`src/rtl/instr_fetch.sv`:
```
// Instruction fetch stage: holds the PC, reads 16-bit instructions from the program ROM, issues them to execute.
// Latency: run->mem_req 1 cycle, mem_ack->order/order_valid 1 cycle; best case one instruction per 2 cycles.
// Backpressure: order/order_valid held in ISSUE until exec_ready; a ROM read in flight always completes before issue.
//
// Ports: clk/rst_n (sync, active-low), run (fetch enable), mem_addr/mem_req/mem_ack/mem_rdata (ROM handshake),
//        order/order_valid/exec_ready (issue handshake), jump_en/jump_addr (redirect on accept), pc, halted.
// Optional build macro FETCH_SINGLE_STEP_EN adds a `step` input: one instruction fetched per step rising edge.
module instr_fetch #(
    parameter int              PC_W     = 8,
    parameter logic [PC_W-1:0] RESET_PC = '0,
    parameter logic [3:0]      HALT_OP  = 4'b1111
) (
    input  logic            clk,
    input  logic            rst_n,
    input  logic            run,
`ifdef FETCH_SINGLE_STEP_EN
    input  logic            step,
`endif
    output logic [PC_W-1:0] mem_addr,
    output logic            mem_req,
    input  logic            mem_ack,
    input  logic [15:0]     mem_rdata,
    output logic [15:0]     order,
    output logic            order_valid,
    input  logic            exec_ready,
    input  logic            jump_en,
    input  logic [PC_W-1:0] jump_addr,
    output logic [PC_W-1:0] pc,
    output logic            halted
);

    typedef enum logic [1:0] {
        IDLE  = 2'd0,
        FETCH = 2'd1,
        ISSUE = 2'd2,
        HALT  = 2'd3
    } state_t;

    state_t          state_q, state_d;
    logic [PC_W-1:0] pc_q, pc_d;
    logic [15:0]     order_q, order_d;
    logic            mem_req_q, mem_req_d;
    logic            order_valid_q, order_valid_d;
    logic            halted_q, halted_d;
    logic            go;

`ifdef FETCH_SINGLE_STEP_EN
    // Step edge is only consumed where a fetch may start; elsewhere it is simply lost.
    logic step_q, step_d;
    assign step_d = step;
    assign go     = run & step & ~step_q;
`else
    assign go     = run;
`endif

    always_comb begin
        state_d = state_q;
        pc_d    = pc_q;
        order_d = order_q;
        case (state_q)
            IDLE: begin
                if (go) state_d = FETCH;
            end
            FETCH: begin
                // run is deliberately ignored here: the outstanding read must finish.
                if (mem_ack) begin
                    order_d = mem_rdata;
                    state_d = ISSUE;
                end
            end
            ISSUE: begin
                if (exec_ready) begin
                    if (order_q[15:12] == HALT_OP) begin
                        state_d = HALT;
                    end else begin
                        pc_d    = jump_en ? jump_addr : pc_q + PC_W'(1);
                        state_d = go ? FETCH : IDLE;
                    end
                end
            end
            HALT:    state_d = HALT;
            default: state_d = IDLE;
        endcase
        // Outputs are registered from the next state so they line up with state_q.
        mem_req_d     = (state_d == FETCH);
        order_valid_d = (state_d == ISSUE);
        halted_d      = (state_d == HALT);
    end

    always_ff @(posedge clk) begin
        if (!rst_n) begin
            state_q       <= IDLE;
            pc_q          <= RESET_PC;
            order_q       <= 16'h0000;
            mem_req_q     <= 1'b0;
            order_valid_q <= 1'b0;
            halted_q      <= 1'b0;
`ifdef FETCH_SINGLE_STEP_EN
            step_q        <= 1'b0;
`endif
        end else begin
            state_q       <= state_d;
            pc_q          <= pc_d;
            order_q       <= order_d;
            mem_req_q     <= mem_req_d;
            order_valid_q <= order_valid_d;
            halted_q      <= halted_d;
`ifdef FETCH_SINGLE_STEP_EN
            step_q        <= step_d;
`endif
        end
    end

    assign pc          = pc_q;
    assign mem_addr    = pc_q;
    assign order       = order_q;
    assign mem_req     = mem_req_q;
    assign order_valid = order_valid_q;
    assign halted      = halted_q;

endmodule
```
`config.mk`:
```
export PLATFORM = ihp-sg13g2
export DESIGN_NAME = instr_fetch
export DESIGN_NICKNAME = d
export VERILOG_FILES = /design/src/rtl/instr_fetch.sv
export SDC_FILE = /design/constraint.sdc
export NUM_CORES = 1
export LEC_CHECK = 0
export ABC_CLOCK_PERIOD_IN_PS = 2100
export BUFFER_PORTS_ARGS = -buffer_cell sg13g2_buf_2
export CAP_MARGIN = 10
export CORE_ASPECT_RATIO = 1.4
export CORE_MARGIN = 25
export CORE_UTILIZATION = 28
export CTS_BUF_LIST = sg13g2_buf_4 sg13g2_buf_8
export CTS_CLUSTER_DIAMETER = 100
export CTS_CLUSTER_SIZE = 4
export DETAILED_ROUTE_END_ITERATION = 16
export HOLD_SLACK_MARGIN = 0.12
export PLACE_DENSITY = 0.49
export SYNTH_ARGS = -nofsm -noshare
export SYNTH_HDL_FRONTEND = slang
export SYNTH_SLANG_ARGS = --single-unit
export TNS_END_PERCENT = 1
```
`constraint.sdc`:
```
create_clock -name clk -period 2.1 [get_ports clk]
set_input_delay 0.105 -clock clk [delete_from_list [all_inputs] [get_ports clk]]
set_output_delay 0.105 -clock clk [all_outputs]
set_load 0.05 [all_outputs]
```
Word level (Yosys, flattened, before mapping):

Index checks and enable logic that the tools add are counted.

* output and inout bits: 35
* bits in registers: 29
* word-level logic and storage cells: 25
* bits of input ports: 30

* add/subtract/negate cells: 1
* bitwise operators: 1
* equal/unequal tests: 7
* reduce and logical (&&, ||, !) cells: 3
* mux-type cells: 7

Operator list (number)
* $add A8 B1 Y8 const B: 1
* $eq A2 B2 Y1 const B: 4
* $mux W2: 4
* $mux W8: 1
* $pmux W2 S4: 1
* $eq A2 B1 Y1 const B: 2
* $eq A4 B4 Y1 const B: 1
* $reduce_and A3 Y1: 1
* $logic_not A2 Y1: 1
* $reduce_and A2 Y1: 1
* $mux W1: 1
* $not A1 Y1: 1

Depth between registers and ports, before layout:

Gate-level depths: netlist of run 1.

* depth in word-level cells: 5
* mapped depth: 5
* mapped depth without buffers: 4

Least setup slack after synthesis of run 1:

No wires, ideal clock.

* path kind: reg-to-reg
* start point: register order_q[14], in the netlist order[14]
* end point: register pc_q[6], in the netlist mem_addr[6]
* slack: 1.074 ns
* required time: 1.974 ns
* arrival time: 0.900 ns
* path buffers: 1
* setup time: 0.126 ns
* period minus slack after synthesis: 1.026 ns
* stages on the path, launching flop included: 6
* cell sequence: dfrbpq_1 > nand4_1 > nor2b_2 > buf_8 > a22oi_1 > a21oi_1

* longest elaborated chain between the ends: 3

RTL lines
* from (decl): line 41 `logic [15:0] order_q, order_d;`
* from (signal assigned): line 104 `order_q <= order_d;`
* $eq A4 B4 Y1: line 73 `if (order_q[15:12] == HALT_OP) begin`
* $not A1 Y1 (no source line)
* $reduce_and A3 Y1 (no source line)
* to (signal assigned): line 103 `pc_q <= pc_d;`
* to (decl): line 40 `logic [PC_W-1:0] pc_q, pc_d;`

Every way passes these cells.
A chain may end at the register's enable or synchronous reset.

Worst setup path in the final report of run 1:

* start point: input exec_ready
* end point: register pc_q[0], in the netlist mem_addr[0]

* longest elaborated chain between the ends: 1

RTL lines
* from (decl): line 25 `input logic exec_ready,`
* $reduce_and A3 Y1 (no source line)

Every way passes these cells.

==> reports/metrics.csv, run 1 <==
stage;metric;value;unit
outcome;outcome;finished, final reports clean;
power_and_ir_drop;leakage;361;nW
floorplan;die_h;166;um
placed_design;dp_cells;258;
final_layout;antenna_cells;0;
final_layout;drive_above_1_share;0.273;
setup_path;worst_ep_arrival_time;1.28;ns
worst_hold_path;hold_path.class;primary input to flip-flop;
route;wl;6480;um
synth;synth_top_cell_by_area;dfrbpq_1;
power_and_ir_drop;p_total;1.24;mW
final_layout;area_growth_syn_to_layout;42.1;%
final_layout;layout.cells.non_filler;286;
global_route;grt_use_total;0.0429;
setup_path;start_kind;primary input;
setup_path;crit_type;primary input to flip-flop;
clock_tree;cts_root_buf;buf_4;
floorplan;core_area;9360;um^2
route;drc;0;
timing;holdWs;0.132;ns
final_layout;fin_nets;315;
timing;rsz0062_at_grt;false;
timing;min_period;1.20;ns
synth;syn_area_per_cell;15.9;um^2
timing;finalMaxSlewViolations;0;
global_route;antenna_found_initial;0;
timing;skew;0.00471;ns
global_route;grt_pass1_vias;1515;
placed_design;io_buffers;64;
flow_run;max_cap_violations;0;
final_layout;fill_cells;608;
synth;synth_seq_area_share;0.524;
timing;finalCritPeriodShare;0.573;
timing;fmax;832;MHz
route;viasPerCell;4.89;
route;routedWlPerCell;22.7;um
setup_path;worstPathCellList;dlygate4sd3_1 > buf_2 > nand3b_1 > nor2b_2 > buf_1 > o21ai_1 > a221oi_1;
global_route;grt_max_degree;9;
clock_tree;clkSinkCount;29;
floorplan;rows;30;
clock_tree;cts.path.max_buffers;2;
route;drtIter0Drc;34;
setup_path;crit_path_end_kind;flip-flop;
final_layout;fin_util;0.411;
global_route;grt_pass1_wl;10200;um
setup_path;cp_data_required_time;2.17;ns
clock_tree;cts.clk_slew.worst_paths;0.04;ns
placed_design;gp_congestion;0.503;
synth;syn_area;2710;um^2
timing;worstMarginPinSlew;0.237;ns
floorplan;die_w;133;um
power_and_ir_drop;ir_drop;1.62;mV
clock_tree;h-tree-depth;3;
timing;drv_fanout;0;
timing;relSlewSlack;0.906;
clock_tree;insertion_delay;0.22;ns
route;via_count;1399;
route;drtPass1Iterations;4;
floorplan;die-area;22200;um^2
synth;ys_ff_latch;29;
synth;synth.distinct_cells;30;
clock_tree;cts_tree;built;
floorplan;n_tap_cell;0;
setup_path;crit_fanout;8;
setup_path;crit_path_max_incr_delay;0.35;ns
clock_tree;cts_buffers;9;
timing;finalHoldViolCount;0;
floorplan;start_util;0.290;
setup_path;slowest_stage;dlygate4sd3_1;
clock_tree;post_cts_resized;0;
timing;tns;0;ns
floorplan;io_pins;65;
synth;ys.warnings.count;1;
route;postRouteAntennaNets;0;
timing;setup_viol;0;
synth;synth_cells;170;
power_and_ir_drop;pwr_density_cell;322;nW/um^2
global_route;grt.overflow.total;0;
placed_design;dp_hpwl;5130;um
synth;synth_area_leaders;dfrbpq_1 52%, a21oi_1 7.7%, nand2_1 7.5%;
synth;synth_top_cell_area_share;0.524;
[critical path, delay by kind of cell]
family                 cells  cell delay, ns
and+or+nand+nor            2            0.27
AOI/OAI and AO/OA          2            0.24
buffers and inverters      3            0.65
[metrics by stage]
| stage | area (um^2) | setup WS, ns |
|---|---|---|
| 2_1_floorplan | 2910 | 1.07 |
| 3_3_place_gp | 3440 | 0.951 |
| 3_5_place_dp | 3440 | 0.945 |
| 4_1_cts | 3840 | 0.880 |
| 5_1_grt | 3850 | 0.776 |
| 6_report | 3850 | 0.898 |
[worst paths after layout]
check,cells after the start,start,slack [ns],endpoint
max,7,exec_ready,0.90,mem_addr[0]
min,3,jump_addr[0],0.13,mem_addr[0]
max reg2reg,5,state_q[0],0.95,mem_addr[0]
min reg2reg,2,order[3],0.30,order[3]
[cell usage after synthesis]
| cell | instances |
|---|---|
| and3_1 | 3 |
| a22oi_1 | 4 |
| nor4_1 | 2 |
| o21ai_1 | 13 |
| nand2b_2 | 1 |
| mux2_1 | 4 |
| nor3_1 | 4 |
| dfrbpq_1 | 29 |
| nand3_1 | 2 |
| or2_1 | 1 |
| nand2b_1 | 2 |
| nor2_2 | 1 |
| and2_1 | 11 |
| nor2b_1 | 2 |
| mux2_2 | 1 |
| nor2_1 | 7 |
| nand4_1 | 1 |
| nor2b_2 | 1 |
| nand2_1 | 28 |
| a21oi_2 | 1 |
| buf_1 | 12 |
| and4_1 | 1 |
| tiehi | 1 |
| buf_2 | 3 |
| a21oi_1 | 23 |
| inv_1 | 7 |
| a221oi_1 | 1 |
| a21o_1 | 1 |
| buf_8 | 1 |
| nand3b_1 | 2 |
[repair_timing]
action,4_1_cts,5_1_grt
setup buffers,0,0
hold buffers,15,1
endpoints found under the hold margin,18,1
[cell families (layout without fill, tap and decap cells)]
group	Yosys count	count (layout)	synth area share
and+or+nand+nor	69	69	0.222
DFF	29	29	0.524
AOI/OAI and AO/OA	43	43	0.152
other	1	29	0.00268
buffers and inverters	23	111	0.0649
muxes	5	5	0.0341
[area by class of cell]
cell class	count	area [um^2]	area share
clock buffer	9	131	0.0339
inverter	7	38.1	0.00989
tie	29	210	0.0546
multi-input combinational	117	1110	0.287
timing repair buffer	92	929	0.241
sequential	29	1420	0.369
clock inverter	3	16.3	0.00424
[cell usage in the layout, fill, tap and decap left out]
master,n
a21o_1,1
a21oi_1,23
a21oi_2,1
a221oi_1,1
a22oi_1,4
and2_1,11
and3_1,3
and4_1,1
buf_1,12
buf_2,64
buf_4,9
dfrbpq_1,29
dlygate4sd3_1,16
inv_1,10
mux2_1,4
mux2_2,1
nand2_1,28
nand2b_1,2
nand2b_2,1
nand3_1,2
nand3b_1,2
nand4_1,1
nor2_1,7
nor2_2,1
nor2b_1,2
nor2b_2,1
nor3_1,4
nor4_1,2
o21ai_1,13
or2_1,1
tiehi,29
[power by group]
| part | switching (mW) | internal (mW) | total, mW |
|---|---|---|---|
| clock network | 0.139 | 0.161 | 0.300 |
| registers | 0.00940 | 0.777 | 0.786 |
| logic | 0.0884 | 0.0651 | 0.154 |
[routing by layer]
layer | GRT usage | up-vias | wire, um
Metal4 | 0 | 0 | 42
Metal2 | 0.116 | 595 | 3780
Metal5 | 0 | - | 0
Metal3 | 0.0610 | 9 | 2660
Metal1 | - | 795 | -
[state kept, by name (all words and copies together), names as in the netlist]
| signal | count |
|---|---|
| mem_req | 1 |
| state_q | 2 |
| order_valid | 1 |
| order | 16 |
| mem_addr | 8 |
| halted | 1 |
Note: power is estimated with default switching activity, not from simulation.
==> run 2: changes to the inputs <==
Settings changed: ABC_CLOCK_PERIOD_IN_PS 2100 to 1200.
Clock period 2.1 ns to 1.2 ns, I/O delays scaled along.
==> run 2 against run 1 <==
  * Critical path depth did not move
  * Largest cell class unchanged
  * Flip-flop and latch count unchanged
  * Critical path type unchanged
  * Highest routed layer unchanged
  * Non-clock buffer count increased by 10
==> reports/metrics.csv, run 2 (synthesized netlist as in run 1, its figures left out) <==
stage;metric;value;unit;change
outcome;outcome;finished, final reports clean;;unchanged
setup_path;crit_type;primary input to flip-flop;;unchanged
route;drtPass1Iterations;4;;unchanged
setup_path;slowest_stage;dlygate4sd3_1;;unchanged
global_route;busiest_layer;Metal2;;unchanged
route;via_count;1438;;was 1399
clock_tree;cts_tree;built;;unchanged
global_route;grt_use_total;0.0443;;was 0.0429
timing;worstMarginPinSlew;0.197;ns;was 0.237 ns
route;drtIter0Drc;97;;was 34
final_layout;mostFrequentLayoutCell;buf_2;;unchanged
route;drc;0;;unchanged
final_layout;drive_above_1_share;0.277;;was 0.273
placed_design;io_buffers;64;;unchanged
timing;finalHoldViolCount;0;;unchanged
setup_path;crit_path_end_kind;flip-flop;;unchanged
global_route;antenna_found_initial;0;;unchanged
final_layout;fill_cells;608;;unchanged
timing;fmax;970;MHz;
clock_tree;post_cts_resized;0;;unchanged
setup_path;cp_data_required_time;1.28;ns;was 2.17 ns
floorplan;core_area;9360;um^2;unchanged
timing;skew;0.00251;ns;was 0.00471 ns
placed_design;gp_congestion;0.502;;was 0.503
setup_path;crit_path_max_incr_delay;0.35;ns;about the same
floorplan;die-area;22200;um^2;unchanged
floorplan;die_w;133;um;unchanged
global_route;use_metal2;0.120;;was 0.116
placed_design;dpl_cell_area;3460;um^2;was 3440 um^2
floorplan;n_tap_cell;0;;unchanged
route;wl;6840;um;was 6480 um
setup_path;cp_top_family;buffers and inverters;;unchanged
timing;tns;0;ns;unchanged
floorplan;die_h;166;um;unchanged
global_route;grt_pass1_wl;10500;um;was 10200 um
timing;rsz0062_at_grt;false;;unchanged
timing;setup_viol;0;;unchanged
setup_path;start_kind;primary input;;unchanged
route;viasPerCell;4.86;;was 4.89
final_layout;multiInputGateArea;1110;um^2;unchanged
global_route;use_metal3;0.0634;;was 0.0610
clock_tree;h-tree-depth;3;;unchanged
setup_path;worstPathCellList;dlygate4sd3_1 > buf_2 > nand3b_1 > nor2b_2 > buf_1 > o21ai_1 > a221oi_1;;unchanged
setup_path;cp.buffers_inverters;3;;unchanged
timing;drv_fanout;0;;unchanged
global_route;grt_pass1_vias;1524;;was 1515
clock_tree;cts.path.max_buffers;2;;unchanged
route;routedWlPerCell;23.1;um;was 22.7 um
timing;finalMaxSlewViolations;0;;unchanged
flow_run;max_cap_violations;0;;unchanged
clock_tree;cts_buffers;9;;unchanged
timing;min_period;1.03;ns;
power_and_ir_drop;p_total;2.18;mW;was 1.24 mW
final_layout;fin_nets;325;;was 315
timing;relSlewSlack;0.921;;was 0.906
clock_tree;clkSinkCount;29;;unchanged
floorplan;rows;30;;unchanged
power_and_ir_drop;ir_drop;4.11;mV;was 1.62 mV
timing;finalCritPeriodShare;0.859;;
setup_path;crit_fanout;5;;was 8
global_route;grt_util_metal4;0;;unchanged
final_layout;largest_reg_flops;16;;unchanged
power_and_ir_drop;leakage;353;nW;was 361 nW
setup_path;worst_ep_arrival_time;1.11;ns;was 1.28 ns
final_layout;final_cell_mix;68 x buf_2, 29 x dfrbpq_1, 29 x tiehi;;was 64 x buf_2, 29 x dfrbpq_1, 29 x tiehi
route;postRouteAntennaNets;0;;unchanged
final_layout;final_area;3990;um^2;was 3850 um^2
global_route;grt.overflow.total;0;;unchanged
clock_tree;cts.clk_slew.worst_paths;0.04;ns;about the same
floorplan;start_util;0.290;;unchanged
clock_tree;cts_root_buf;buf_4;;unchanged
clock_tree;insertion_delay;0.22;ns;about the same
placed_design;dp_hpwl;5300;um;was 5130 um
final_layout;antenna_cells;0;;unchanged
final_layout;area_growth_syn_to_layout;47.1;%;was 42.1%
power_and_ir_drop;pwr_density_cell;547;nW/um^2;was 322 nW/um^2
floorplan;io_pins;65;;unchanged
global_route;grt_max_degree;9;;unchanged
final_layout;seqCellArea;1420;um^2;unchanged
worst_hold_path;hold_path.class;primary input to flip-flop;;unchanged
run 2: cell count changes in the layout (fill, tap and decap cells not counted), sizes merged:
cell / change
dlygate4sd3: +6
buf: +4
run 2: routing by layer:
layer / up-vias / wire, um / part of all wire
Metal1: 812 / - / -
Metal2: 616 / 4100 / 0.60
Metal3: 10 / 2690 / 0.39
Metal4: 0 / 52 / 0.0076
Metal5: - / 0 / 0
run 2: final cells by class:
cell class	instances	share of cell area
flip-flops and latches	29	0.356
multi-input cells	117	0.278
repair buffers	102	0.267
tie cells	29	0.0528
clock buffers	9	0.0328
inverters	7	0.00956
clock inverters	3	0.00410
run 2: tightest hold or removal path, cell delays in order:
cell and delay (ns):
buf_2 0.07, nor3_1 0.05, o21ai_1 0.09, a21oi_1 0.05
run 2: worst paths after layout:
path	startpoint	to	slack (ns)	cells after the start
min	jump_en	mem_addr[3]	0.13	4
min reg2reg	order[8]	order[8]	0.30	2
max reg2reg	state_q[0]	mem_addr[0]	0.19	5
max	exec_ready	mem_addr[0]	0.17	7
run 2: timing repair:
action                                 in CTS  in global routing
hold buffers                               22                  0
endpoints found under the hold margin      21                  0
setup buffers                               0                  3
setup endpoints to repair                   0                  1
run 2: per-stage QoR:
stage / hold slack, ns / cells / util / worst slack [ns]
after floorplan: 0.145 / 198 / - / 0.174
after global placement: 0.233 / 259 / 0.369 / 0.139
after detailed placement: 0.233 / 259 / 0.369 / 0.100
after CTS: 0.126 / 293 / 0.423 / 0.0758
after global routing: 0.133 / 296 / 0.426 / 0.105
final: 0.133 / 296 / 0.426 / 0.169
run 2: report_power, final:
| group | internal [mW] | switching [mW] |
|---|---|---|
| Clock | 0.281 | 0.235 |
| Combinational | 0.127 | 0.161 |
| Sequential | 1.36 | 0.0162 |
==> run 3: changes to the inputs <==
==> constraint.sdc (replaced) <==
create_clock -name clk -period 1.2 [get_ports clk]
set_input_delay 0.36 -clock clk [delete_from_list [all_inputs] [get_ports clk]]
set_output_delay 0.36 -clock clk [all_outputs]
set_load 0.05 [all_outputs]
==> run 3 against run 2 <==
  * Utilization decreased by 3.8 points
  * Critical path type is now flip-flop to output port
  * Critical path depth decreased by 5
  * Critical endpoint is now pc[0]
  * Sequential share of layout area up 3.5 points
==> reports/metrics.csv, run 3 (synthesized netlist as in run 1, its figures left out) <==
stage;metric;value;unit;change
timing;tns;0;ns;unchanged
timing;worstMarginPinSlew;0.228;ns;was 0.197 ns
power_and_ir_drop;pwr_density_cell;590;nW/um^2;was 547 nW/um^2
timing;drv_fanout;0;;unchanged
timing;finalHoldViolCount;0;;unchanged
global_route;grt_use_total;0.0419;;was 0.0443
clock_tree;cts_hold_buf;0;;was 22
timing;relSlewSlack;0.909;;was 0.921
floorplan;die_w;133;um;unchanged
setup_path;worst_ep_arrival_time;0.76;ns;was 1.11 ns
setup_path;crit_fanout;7;;was 5
floorplan;die_h;166;um;unchanged
clock_tree;cts.clk_slew.worst_paths;0.04;ns;about the same
setup_path;crit_type;flip-flop to output port;;was primary input to flip-flop
final_layout;fin_nets;304;;was 325
final_layout;seqCellArea;1420;um^2;unchanged
timing;min_period;1.12;ns;was 1.03 ns
global_route;grt.overflow.total;0;;unchanged
final_layout;mostFrequentLayoutCell;buf_2;;unchanged
route;viasPerCell;4.94;;was 4.86
placed_design;dpl_cell_area;3490;um^2;was 3460 um^2
timing;rsz0062_at_grt;true;;was false
placed_design;gp_congestion;0.505;;was 0.502
timing;fmax;896;MHz;was 970 MHz
floorplan;start_util;0.290;;unchanged
global_route;grt_max_degree;9;;unchanged
timing;finalMaxSlewViolations;0;;unchanged
final_layout;drive_above_1_share;0.298;;was 0.277
outcome;outcome;finished, final reports clean;;unchanged
final_layout;antenna_cells;0;;unchanged
route;metal3WireLength;2640;um;was 2690 um
timing;finalCritPeriodShare;0.930;;was 0.859
global_route;grt_pass1_vias;1451;;was 1524
route;postRouteAntennaNets;0;;unchanged
floorplan;die-area;22200;um^2;unchanged
clock_tree;post_cts_resized;0;;unchanged
clock_tree;insertion_delay;0.23;ns;was 0.22 ns
route;metal2_length;3880;um;was 4100 um
final_layout;multiInputGateArea;1110;um^2;unchanged
clock_tree;h-tree-depth;3;;unchanged
route;routedWlPerCell;23.7;um;was 23.1 um
route;wl;6520;um;was 6840 um
timing;layout_setup_ws;0.0840;ns;was 0.169 ns
final_layout;layout.cells.non_filler;275;;was 296
final_layout;final_area;3630;um^2;was 3990 um^2
route;wl_metal4;0;um;was 52 um
power_and_ir_drop;leakage;366;nW;was 353 nW
route;drtIter0Drc;36;;was 97
setup_path;cp_data_required_time;0.84;ns;was 1.28 ns
clock_tree;cts_tree;built;;unchanged
route;drc;0;;unchanged
clock_tree;cts_buffers;9;;unchanged
clock_tree;cts_setup_buffers;0;;unchanged
floorplan;n_tap_cell;0;;unchanged
final_layout;area_growth_syn_to_layout;34.1;%;was 47.1%
final_layout;final_cell_mix;68 x buf_2, 29 x dfrbpq_1, 29 x tiehi;;unchanged
placed_design;dp_cells;263;;was 259
timing;setup_viol;0;;unchanged
setup_path;reg2regPathDepth;4;;was 5
worst_hold_path;hold_depth;2;;was 4
worst_hold_path;hold_path.class;flip-flop to flip-flop;;was primary input to flip-flop
final_layout;fill_cells;644;;was 608
power_and_ir_drop;ir_drop;3.98;mV;was 4.11 mV
placed_design;dp_hpwl;5290;um;was 5300 um
clock_tree;clkSinkCount;29;;unchanged
timing;skew;0.00522;ns;was 0.00251 ns
setup_path;crit_path_end_kind;output port;;was flip-flop
clock_tree;cts_root_buf;buf_4;;unchanged
global_route;grt_pass1_wl;9780;um;was 10500 um
setup_path;start_kind;flip-flop;;was primary input
flow_run;max_cap_violations;0;;unchanged
route;via_count;1359;;was 1438
final_layout;largest_reg_flops;16;;unchanged
floorplan;rows;30;;unchanged
placed_design;io_buffers;64;;unchanged
placed_design;pre_cts_ws;0.0432;ns;was 0.100 ns
global_route;antenna_found_initial;0;;unchanged
clock_tree;cts.path.max_buffers;2;;unchanged
floorplan;core_area;9360;um^2;unchanged
floorplan;io_pins;65;;unchanged
route;drtPass1Iterations;4;;unchanged
[run 3: layout make-up]
cell class	count	area share
flip-flops and latches	29	0.391
multi-input cells	117	0.305
repair buffers	81	0.196
tie cells	29	0.0579
clock buffers	9	0.0359
inverters	7	0.0105
clock inverters	3	0.00449
[run 3: report_power, final]
| part | internal, mW | switching [mW] | total (mW) |
|---|---|---|---|
| sequential | 1.36 | 0.0169 | 1.38 |
| clock | 0.281 | 0.244 | 0.525 |
| combinational | 0.0899 | 0.152 | 0.242 |
[run 3: critical path: stages (launching register included)]
cell and delay, ns:
dfrbpq_1 0.21, buf_1 0.15, buf_2 0.18
[run 3: through the flow]
step | total power [mW] | util | hold WS (ns)
finish | 2.14 | 0.388 | 0.296
global route | 2.24 | 0.388 | 0.278
CTS | 2.17 | 0.388 | 0.293
detailed placement | 1.64 | 0.372 | 0.291
global placement | 1.64 | 0.372 | 0.287
floorplan | 1.54 | - | 0.330
[run 3: worst paths after layout]
path                    start  slack (ns)           to
setup / recovery  mem_addr[0]        0.08        pc[0]
hold / removal       order[3]        0.30     order[3]
setup reg to reg    order[14]        0.19  mem_addr[0]
hold reg to reg      order[3]        0.30     order[3]
[run 3: layer usage]
metal   part of all wire  vias to the layer above  GRT usage
Metal5                 0                        -          0
Metal4                 0                        0          0
Metal3              0.40                        0     0.0576
Metal2              0.60                      588      0.116
Metal1                 -                      771          -
